## src/rtl/spi_shift_engine.sv

```systemverilog
// SPI shift engine: parameterised load/shift register with transfer framing.
// A loaded word is shifted out one bit per shift strobe while serial input
// bits are shifted in. After WIDTH shifts the received word is latched into
// rx_data and done pulses. Abort cancels a transfer and keeps the register.
module spi_shift_engine #(
  parameter int   WIDTH      = 8,
  parameter bit   MSB_FIRST  = 1'b1,
  parameter logic IDLE_LEVEL = 1'b0
) (
  input  logic             clk,
  input  logic             rst,
  input  logic             load,
  input  logic [WIDTH-1:0] din,
  input  logic             shift,
  input  logic             in,
  input  logic             abort,
  output logic             out,
  output logic [WIDTH-1:0] dout,
  output logic [WIDTH-1:0] rx_data,
  output logic             busy,
  output logic             done,
  output logic             load_err
);

  localparam int CNT_W = $clog2(WIDTH + 1);
  localparam logic [CNT_W-1:0] LAST_BIT = CNT_W'(WIDTH - 1);

  typedef enum logic {IDLE, ACTIVE} state_t;

  state_t             state_q, state_d;
  logic [CNT_W-1:0]   cnt_q, cnt_d;
  logic [WIDTH-1:0]   shr_q, shr_d;
  logic [WIDTH-1:0]   rx_q, rx_d;
  logic               done_q, done_d;
  logic               err_q, err_d;
  logic [WIDTH-1:0]   shifted;

  // One shift step in the configured direction with the new serial bit.
  function automatic logic [WIDTH-1:0] shift_step(input logic [WIDTH-1:0] s,
                                                  input logic b);
    if (MSB_FIRST) shift_step = {s[WIDTH-2:0], b};
    else           shift_step = {b, s[WIDTH-1:1]};
  endfunction

  // Next register value if the current cycle carries a shift strobe.
  always_comb begin
    shifted = shift_step(shr_q, in);
  end

  // Next-state logic; abort overrides load and shift, load beats shift in IDLE.
  always_comb begin
    state_d = state_q;
    cnt_d   = cnt_q;
    shr_d   = shr_q;
    rx_d    = rx_q;
    done_d  = 1'b0;
    err_d   = 1'b0;
    if (abort) begin
      state_d = IDLE;
      cnt_d   = '0;
    end else begin
      case (state_q)
        IDLE: begin
          if (load) begin
            shr_d   = din;
            cnt_d   = '0;
            state_d = ACTIVE;
          end
        end
        ACTIVE: begin
          if (load) err_d = 1'b1;
          if (shift) begin
            shr_d = shifted;
            if (cnt_q == LAST_BIT) begin
              rx_d    = shifted;
              cnt_d   = '0;
              state_d = IDLE;
              done_d  = 1'b1;
            end else begin
              cnt_d = cnt_q + 1'b1;
            end
          end
        end
        default: state_d = IDLE;
      endcase
    end
  end

  // State, data and pulse registers with asynchronous active-low reset.
  always_ff @(posedge clk or negedge rst) begin
    if (!rst) begin
      state_q <= IDLE;
      cnt_q   <= '0;
      shr_q   <= '0;
      rx_q    <= '0;
      done_q  <= 1'b0;
      err_q   <= 1'b0;
    end else begin
      state_q <= state_d;
      cnt_q   <= cnt_d;
      shr_q   <= shr_d;
      rx_q    <= rx_d;
      done_q  <= done_d;
      err_q   <= err_d;
    end
  end

  assign busy     = (state_q == ACTIVE);
  assign out      = busy ? (MSB_FIRST ? shr_q[WIDTH-1] : shr_q[0]) : IDLE_LEVEL;
  assign dout     = shr_q;
  assign rx_data  = rx_q;
  assign done     = done_q;
  assign load_err = err_q;

endmodule

```

## config.mk

```make
export PLATFORM = asap7
export DESIGN_NAME = spi_shift_engine
export DESIGN_NICKNAME = d
export VERILOG_FILES = /design/src/rtl/spi_shift_engine.sv
export SDC_FILE = /design/constraint.sdc
export NUM_CORES = 1
export LEC_CHECK = 0
export BUFFER_PORTS_ARGS = -buffer_cell BUFx4_ASAP7_75t_R
export CAP_MARGIN = 40
export CORE_MARGIN = 1.5
export CORE_UTILIZATION = 50
export CORNER = BC
export CTS_CLUSTER_DIAMETER = 10
export DETAILED_ROUTE_END_ITERATION = 16
export GPL_TIMING_DRIVEN = 0
export PLACE_DENSITY = 0.77
export SLEW_MARGIN = 20
export SYNTH_ARGS = -nofsm -noshare
export SYNTH_HDL_FRONTEND = slang
export SYNTH_SLANG_ARGS = --single-unit
```

## constraint.sdc

```tcl
# times in ps, capacitances in fF
create_clock -name clk -period 230 [get_ports clk]
set_input_delay 46 -clock clk [delete_from_list [all_inputs] [get_ports clk]]
set_output_delay 46 -clock clk [all_outputs]
set_load 0.5 [all_outputs]
```

==> flow_summary.json, run 1 <==
{
  "seqPwrFrac": 0.415,
  "detailed_place_hpwl_um": 269,
  "reg2reg_depth": 5,
  "r2r_start": "cnt_q[0]$_DFFE_PN0P_",
  "fin_nets": 193,
  "ys_warn_count": 1,
  "postPlaceCellArea_um2": 22.3,
  "setup_violations": 0,
  "regArea_um2": 8.72,
  "dr.pass1.iters": 2,
  "timing.final.ws_setup_ps": 11.6,
  "clock_path_buffers": 2,
  "swShare": 0.298,
  "required_ps": 184,
  "drt_iter0_markers": 13,
  "post-place-cells": 216,
  "synth_seq_cells": 23,
  "path_class": "reg2out",
  "place_ws_ps": 55.7,
  "reg2reg_to": "rx_data[1]$_DFFE_PN0P_",
  "cts_resized": 0,
  "cts_buffers": 3,
  "final_common_cell": "BUFx4",
  "syn_to_final_growth_pct": 35.8,
  "finalCoreUtilization": 0.695,
  "hold_ws_ps": 11.1,
  "maxCapViolations": 0,
  "p_total_uw": 334,
  "regToRegSetupSlack_ps": 50,
  "yosys-top-cells-area": "DFFASRHQNx1 (52%), OA21x2 (10%), INVx1 (6.0%)",
  "cts_setup_buffers": 0,
  "cts.sinks": 23,
  "hold_buffers": 0,
  "diodes": 0,
  "status": "finished, final reports clean",
  "synth.top_cell.area_share": 0.520,
  "synth_cell_types": 17,
  "io_pins": 34,
  "nFillCells": 191,
  "endpoint_kind": "output port",
  "critPathArrivalTime_ps": 172,
  "crit_path_cell_trace": "INVx1 -> BUFx2 -> BUFx4",
  "final.min_clock_period_ps": 218,
  "start_kind": "flop",
  "grt.overflow.total": 0,
  "internal_power_uw": 234,
  "fin_tns_setup_ps": 0,
  "grt_pass1_vias": 1132,
  "finalInstanceArea_um2": 22.8,
  "die_width_um": 8.79,
  "finalNonFillerCells": 220,
  "wl_um": 321,
  "hold_path.class": "in2async",
  "synth_area_leader_cell": "DFFASRHQNx1",
  "drc": 0,
  "ir_drop_v": 0.00801,
  "io_buffers": 33,
  "syn_avg_cell_area_um2": 0.141,
  "vias_per_cell": 5.58,
  "fmax_mhz": 4580,
  "grt_pass1_wl_um": 527,
  "cts_tree": "built",
  "multi_input_area_um2": 6.49,
  "final_hold_viol_count": 0,
  "ys_seq_area_frac": 0.520,
  "die_h_um": 8.79,
  "syn_inst": 119,
  "wl_per_cell_um": 1.46,
  "rsz0062_at_grt": "false",
  "critical_path_buf_inv_count": 3,
  "crit_fanout": 10,
  "powerDensity_mw_per_mm2": 14600,
  "comb_power_share": 0.303,
  "slew_viol_final": 0,
  "root_buffer": "BUFx2",
  "slew_headroom": 0.861,
  "fin_crit_sh": 0.950,
  "drive_gt1_frac": 0.410,
  "start_util": 0.512,
  "leakage_nw": 11.2,
  "gr-usage-all-layers": 0.0527,
  "p_sw_uw": 99.5,
  "antenna_left": 0,
  "grt_max_degree": 24,
  "clk_pin_slew_ps": 29,
  "crit_start": "busy$_DFF_PN0_",
  "worst_pin_slew_ps": 44.3,
  "pwr-share-clk": 0.282,
  "fp.coreArea_um2": 32.8,
  "clock_latency_ps": 37,
  "finClkSkew_ps": 3.62,
  "critPathMaxStageDelay_ps": 61,
  "cts_max_level": 1,
  "die_area_um2": 77.3,
  "via_count": 1227,
  "std_cell_rows": 21,
  "crit_slowest_cell": "DFFASRHQNx1",
  "layout_common_cells": "BUFx4 (33), INVx1 (23), DFFASRHQNx1 (23), TIEHIx1 (23), OA21x2 (17)",
  "mappedNetlistArea_um2": 16.8,
  "globalplace.congestion": 0.512,
  "critPathTopFamily": "buffers and inverters"
}
[cell usage after synthesis]
| library cell | n |
|---|---|
| DFFASRHQNx1 | 23 |
| OR4x1 | 2 |
| BUFx6f | 2 |
| NOR2x2 | 1 |
| OA21x2 | 17 |
| NOR2x1 | 2 |
| OR3x1 | 9 |
| BUFx2 | 3 |
| AND3x1 | 2 |
| AO211x2 | 1 |
| TIEHIx1 | 1 |
| AO21x1 | 9 |
| AND2x2 | 8 |
| OAI21x1 | 1 |
| INVx1 | 23 |
| OA211x2 | 4 |
| NAND2x1 | 11 |
[layer usage]
layer,wire length (um),track usage,part of all wire,vias up
M5,15,0.0213,0.047,0
M7,0,0,0,-
M3,148,0.101,0.46,79
M2,120,0.112,0.37,654
M4,36,0.0255,0.11,20
M1,-,-,-,474
M6,0,0,0,0
[power groups by stage]
stage	combinational, mW	clock (mW)	sequential (mW)
6_report	0.101	0.0940	0.138
5_1_grt	0.106	0.0973	0.139
3_3_place_gp	0.101	0	0.142
3_5_place_dp	0.101	0	0.142
4_1_cts	0.102	0.0937	0.138
2_1_floorplan	0.0581	0	0.141
[cell type report]
class,instances,area share
Sequential cell,23,0.383
Multi-Input combinational cell,67,0.285
Timing Repair Buffer,33,0.148
Tap cell,42,0.0538
Inverter,23,0.0442
Tie cell,23,0.0442
Buffer,5,0.0224
Clock buffer,4,0.0198
[worst max path at each step]
stage / end / slack (ps) / cells after the start
4_1_cts: busy / 13 / 3
3_5_place_dp: rx_data[3]$_DFFE_PN0P_ / 56 / 5
5_1_grt: busy / 6 / 3
6_report: busy / 12 / 3
2_1_floorplan: rx_data[0]$_DFFE_PN0P_ / 63 / 5
3_3_place_gp: dout[3]$_DFFE_PN0P_ / 57 / 6
[registers in the layout, indices dropped and copies added (netlist names)]
name,cells
done,1
dout,8
load_err,1
busy,1
cnt_q,4
rx_data,8
[kinds of logic (layout without fill, tap and decap cells)]
kind of cell / after synthesis / after routing / synth area share
buffers and inverters: 28 / 65 / 0.0904
flip-flops: 23 / 23 / 0.520
AND/OR/NAND/NOR: 35 / 35 / 0.188
other: 1 / 23 / 0.00261
AO/OA/AOI/OAI: 32 / 32 / 0.199
No activity file was read; power rests on OpenSTA's default activity.
==> inputs of run 2 (changes only) <==
--- a/config.mk
+++ b/config.mk
@@ -10,6 +10,7 @@
 export CORE_MARGIN = 1.5
 export CORE_UTILIZATION = 50
 export CORNER = BC
+export CTS_BUF_LIST = BUFx8_ASAP7_75t_R
 export CTS_CLUSTER_DIAMETER = 10
 export DETAILED_ROUTE_END_ITERATION = 16
 export GPL_TIMING_DRIVEN = 0
==> run 2 against run 1 <==
Count of clock-buffer cells in the layout down 1. First-iteration DRC count up 54%. Fmax up 2.5%. Global-route usage down 0.056 points. Power up 4.6%. Die area unchanged. Clock power up 15%. Sequential cell count unchanged. Wire length down 0.31%. Sequential share of layout area down 0.22 points. Utilization up 0.40 points. Critical path type unchanged.
==> flow_summary.json, run 2 (same netlist as run 1, synthesis figures left out) <==
{
  "via_count": 1234,
  "reg2reg_depth": 5,
  "cts_resized": 0,
  "status": "finished, final reports clean",
  "die_width_um": 8.79,
  "maxCapViolations": 0,
  "worst_pin_slew_ps": 44.8,
  "fin_crit_sh": 0.926,
  "crit_fanout": 10,
  "cts.sinks": 23,
  "finalInstanceArea_um2": 22.9,
  "path_class": "reg2out",
  "postPlaceCellArea_um2": 22.3,
  "io_buffers": 33,
  "critPathMaxStageDelay_ps": 57,
  "grt_max_degree": 24,
  "wl_per_cell_um": 1.45,
  "dr_wl_m3_um": 150,
  "grt_pass1_wl_um": 528,
  "detailed_place_hpwl_um": 269,
  "start_kind": "flop",
  "clock_latency_ps": 35,
  "fin_nets": 193,
  "clk_pin_slew_ps": 13,
  "cts_buffers": 3,
  "required_ps": 184,
  "final.min_clock_period_ps": 213,
  "timing.final.ws_setup_ps": 17.0,
  "fin_tns_setup_ps": 0,
  "finClkSkew_ps": 1.82,
  "drt_iter0_markers": 20,
  "fmax_mhz": 4690,
  "fp.coreArea_um2": 32.8,
  "critPathArrivalTime_ps": 167,
  "grt.overflow.total": 0,
  "wl_m4_um": 35,
  "vias_per_cell": 5.61,
  "ir_drop_v": 0.00989,
  "root_buffer": "BUFx8",
  "drive_gt1_frac": 0.410,
  "diodes": 0,
  "gr-usage-all-layers": 0.0521,
  "r2r_start": "cnt_q[0]$_DFFE_PN0P_",
  "cts_max_level": 1,
  "crit_path_cell_trace": "INVx1 -> BUFx2 -> BUFx4",
  "hold_buffers": 0,
  "leakage_nw": 11.3,
  "die_h_um": 8.79,
  "antenna_left": 0,
  "slew_viol_final": 0,
  "dr.pass1.iters": 2,
  "cts_tree": "built",
  "critPathTopFamily": "buffers and inverters",
  "critical_path_buf_inv_count": 3,
  "cts_setup_buffers": 0,
  "wl_m2_um": 120,
  "wl_um": 320,
  "std_cell_rows": 21,
  "io_pins": 34,
  "place_ws_ps": 55.7,
  "drc": 0,
  "start_util": 0.512,
  "final_common_cell": "BUFx4",
  "grt_pass1_vias": 1131,
  "path_depth": 3,
  "powerDensity_mw_per_mm2": 15200,
  "globalplace.congestion": 0.512,
  "crit_slowest_cell": "DFFASRHQNx1",
  "syn_to_final_growth_pct": 36.6,
  "rsz0062_at_grt": "false",
  "layout_common_cells": "BUFx4 (33), INVx1 (23), DFFASRHQNx1 (23), TIEHIx1 (23), OA21x2 (17)",
  "setup_violations": 0,
  "crit_start": "busy$_DFF_PN0_",
  "die_area_um2": 77.3,
  "clock_path_buffers": 2,
  "final_hold_viol_count": 0,
  "slew_headroom": 0.860,
  "hold_path.class": "in2async",
  "endpoint_kind": "output port"
}
[run 2: power breakdown]
group	total (mW)	switching, mW	internal (mW)
Combinational	0.101	0.0421	0.0593
Sequential	0.139	0.0110	0.128
Clock	0.108	0.0474	0.0607
Total	0.349	0.100	0.248
[run 2: worst register-to-register path, stage delays in order (launching register included)]
cell	delay [ps]
DFFASRHQNx1	55
OR3x1	28
OR4x1	30
BUFx6f	18
NOR2x2	16
OA21x2	19
[run 2: final cells by class]
class,instances,area [um^2]
well taps,42,1.22
fillers,188,9.86
repair buffers,33,3.37
inverters,23,1.01
clock buffers,3,0.525
flip-flops and latches,23,8.72
tie cells,23,1.01
multi-input cells,67,6.49
clock inverters,1,0.0583
plain buffers,5,0.510
[run 2: per-layer routing]
layer,part of all wire,track usage,up-vias
M7,0,0,-
M6,0,0,0
M5,0.044,0.0181,0
M4,0.11,0.0255,20
M3,0.47,0.101,73
M2,0.38,0.111,667
M1,-,-,474
[run 2: final timing paths]
| check | to | slack, ps |
|---|---|---|
| worst max register to register | rx_data[1]$_DFFE_PN0P_ | 52 |
| min in group clk | load_err$_DFF_PN0_ | 29 |
| worst max-delay path | busy | 17 |
| max in group asynchronous | cnt_q[3]$_DFFE_PN0P_ | 201 |
| worst min register to register | dout[5]$_DFFE_PN0P_ | 49 |
| worst min-delay path | rx_data[1]$_DFFE_PN0P_ | 16 |
[run 2: through the flow]
stage	hold slack, ps	utilization	power (mW)	cells
floorplan	29.1	-	0.199	141
global placement	47.7	0.681	0.242	216
detailed placement	48.3	0.681	0.243	216
CTS	18.4	0.699	0.350	220
global route	18.5	0.699	0.358	220
finish	16.4	0.699	0.349	220
==> inputs of run 3 (changes only) <==
--- a/config.mk
+++ b/config.mk
@@ -7,14 +7,14 @@
 export LEC_CHECK = 0
 export BUFFER_PORTS_ARGS = -buffer_cell BUFx4_ASAP7_75t_R
 export CAP_MARGIN = 40
-export CORE_MARGIN = 1.5
+export CORE_MARGIN = 1
 export CORE_UTILIZATION = 50
 export CORNER = BC
 export CTS_BUF_LIST = BUFx8_ASAP7_75t_R
 export CTS_CLUSTER_DIAMETER = 10
 export DETAILED_ROUTE_END_ITERATION = 16
 export GPL_TIMING_DRIVEN = 0
-export PLACE_DENSITY = 0.77
+export PLACE_DENSITY = 0.78
 export SLEW_MARGIN = 20
 export SYNTH_ARGS = -nofsm -noshare
 export SYNTH_HDL_FRONTEND = slang
==> run 3 against run 2 <==
Cell area hardly changed. Fmax is 1.3% higher. Wire length is 3.8% lower. Register-to-register slack hardly changed. Via count decreased by 1.1%. Critical path type unchanged. Largest cell class unchanged. Largest power group unchanged. Highest routed layer unchanged.
==> flow_summary.json, run 3 (same netlist as run 1, synthesis figures left out) <==
{
  "status": "finished, final reports clean",
  "clock_latency_ps": 34,
  "regArea_um2": 8.72,
  "start_util": 0.517,
  "via_count": 1221,
  "die_area_um2": 60.7,
  "io_pins": 34,
  "finClkSkew_ps": 1.49,
  "fmax_mhz": 4750,
  "finalNonFillerCells": 220,
  "grt_max_degree": 24,
  "drive_gt1_frac": 0.404,
  "clk_pin_slew_ps": 12,
  "worst_pin_slew_ps": 44.5,
  "clock_path_buffers": 2,
  "die_h_um": 7.79,
  "final_common_cell": "BUFx4",
  "cts_setup_buffers": 0,
  "vias_per_cell": 5.55,
  "rsz0062_at_grt": "false",
  "required_ps": 184,
  "nFillCells": 203,
  "leakage_nw": 11.3,
  "grt_pass1_wl_um": 522,
  "cts_tree": "built",
  "start_kind": "flop",
  "hold_path.class": "in2async",
  "final.min_clock_period_ps": 210,
  "gr-usage-all-layers": 0.0670,
  "grt.overflow.total": 0,
  "syn_to_final_growth_pct": 36.5,
  "multi_input_area_um2": 6.49,
  "fin_crit_sh": 0.914,
  "fin_nets": 193,
  "dr.pass1.iters": 2,
  "hold_buffers": 0,
  "antenna_left": 0,
  "final_hold_viol_count": 0,
  "setup_violations": 0,
  "drt_iter0_markers": 28,
  "regToRegSetupSlack_ps": 52,
  "cts_resized": 0,
  "globalplace.congestion": 0.500,
  "maxCapViolations": 0,
  "detailed_place_hpwl_um": 256,
  "ir_drop_v": 0.0104,
  "die_width_um": 7.79,
  "post-place-cells": 216,
  "fp.coreArea_um2": 32.5,
  "critPathArrivalTime_ps": 164,
  "io_buffers": 33,
  "grt_pass1_vias": 1202,
  "layout_common_cells": "BUFx4 (33), INVx1 (24), DFFASRHQNx1 (23), TIEHIx1 (23), OA21x2 (17)",
  "drc": 0,
  "reg2reg_to": "rx_data[0]$_DFFE_PN0P_",
  "wl_um": 308,
  "reg2reg_depth": 5,
  "endpoint_kind": "output port",
  "powerDensity_mw_per_mm2": 15200,
  "r2r_start": "cnt_q[0]$_DFFE_PN0P_",
  "std_cell_rows": 21,
  "diodes": 0,
  "root_buffer": "BUFx8",
  "wl_per_cell_um": 1.40,
  "slew_headroom": 0.861,
  "crit_fanout": 10,
  "fin_tns_setup_ps": 0,
  "cts_buffers": 3,
  "cts.sinks": 23,
  "slew_viol_final": 0,
  "cts_max_level": 1,
  "path_class": "reg2out"
}
==> run 3: cell types whose count changed in the layout (fill, tap and decap cells not counted) <==
cell	delta
INVx2	-1
INVx1	+1
==> run 3: stage by stage <==
step / hold slack, ps / setup WS [ps] / area [um^2] / power, mW / util
floorplan: 29.1 / 62.9 / 17.7 / 0.199 / -
global placement: 47.6 / 56.2 / 22.3 / 0.242 / 0.688
detailed placement: 48.0 / 54.4 / 22.3 / 0.243 / 0.688
CTS: 18.7 / 20.9 / 22.9 / 0.349 / 0.705
global route: 18.5 / 13.7 / 22.9 / 0.356 / 0.705
finish: 17.0 / 19.7 / 22.9 / 0.347 / 0.705
==> run 3: layer usage <==
layer	vias up	GRT usage	wire, um
M1	474	-	-
M2	667	0.140	109
M3	60	0.142	152
M4	20	0.0252	28
M5	0	0.0218	17
M6	0	0	0
M7	-	0	0
==> run 3: critical path: stages, from the launching register on <==
cell and delay [ps]:
DFFASRHQNx1 56, INVx1 23, BUFx2 27, BUFx4 22
==> run 3: where the power goes <==
part	internal (mW)	switching [mW]
Clock	0.0603	0.0458
Sequential	0.128	0.0111
Combinational	0.0593	0.0420
==> run 3: worst max-delay path by stage <==
stage                         startpoint  depth (start not counted)  slack (ps)                endpoint
floorplan           cnt_q[0]$_DFFE_PN0P_                          5          63  rx_data[0]$_DFFE_PN0P_
global placement                   shift                          6          56     dout[3]$_DFFE_PN0P_
detailed placement  cnt_q[0]$_DFFE_PN0P_                          5          54  rx_data[5]$_DFFE_PN0P_
CTS                       busy$_DFF_PN0_                          3          21                    busy
global route              busy$_DFF_PN0_                          3          14                    busy
finish                    busy$_DFF_PN0_                          3          20                    busy
==> run 3: cell type report <==
type,instances,share of cell area
buffer,5,0.0223
clock buffer,3,0.0229
clock inverter,1,0.00191
inverter,23,0.0439
multi-input combinational,67,0.283
sequential,23,0.381
tap,42,0.0535
tie,23,0.0439
timing repair buffer,33,0.147
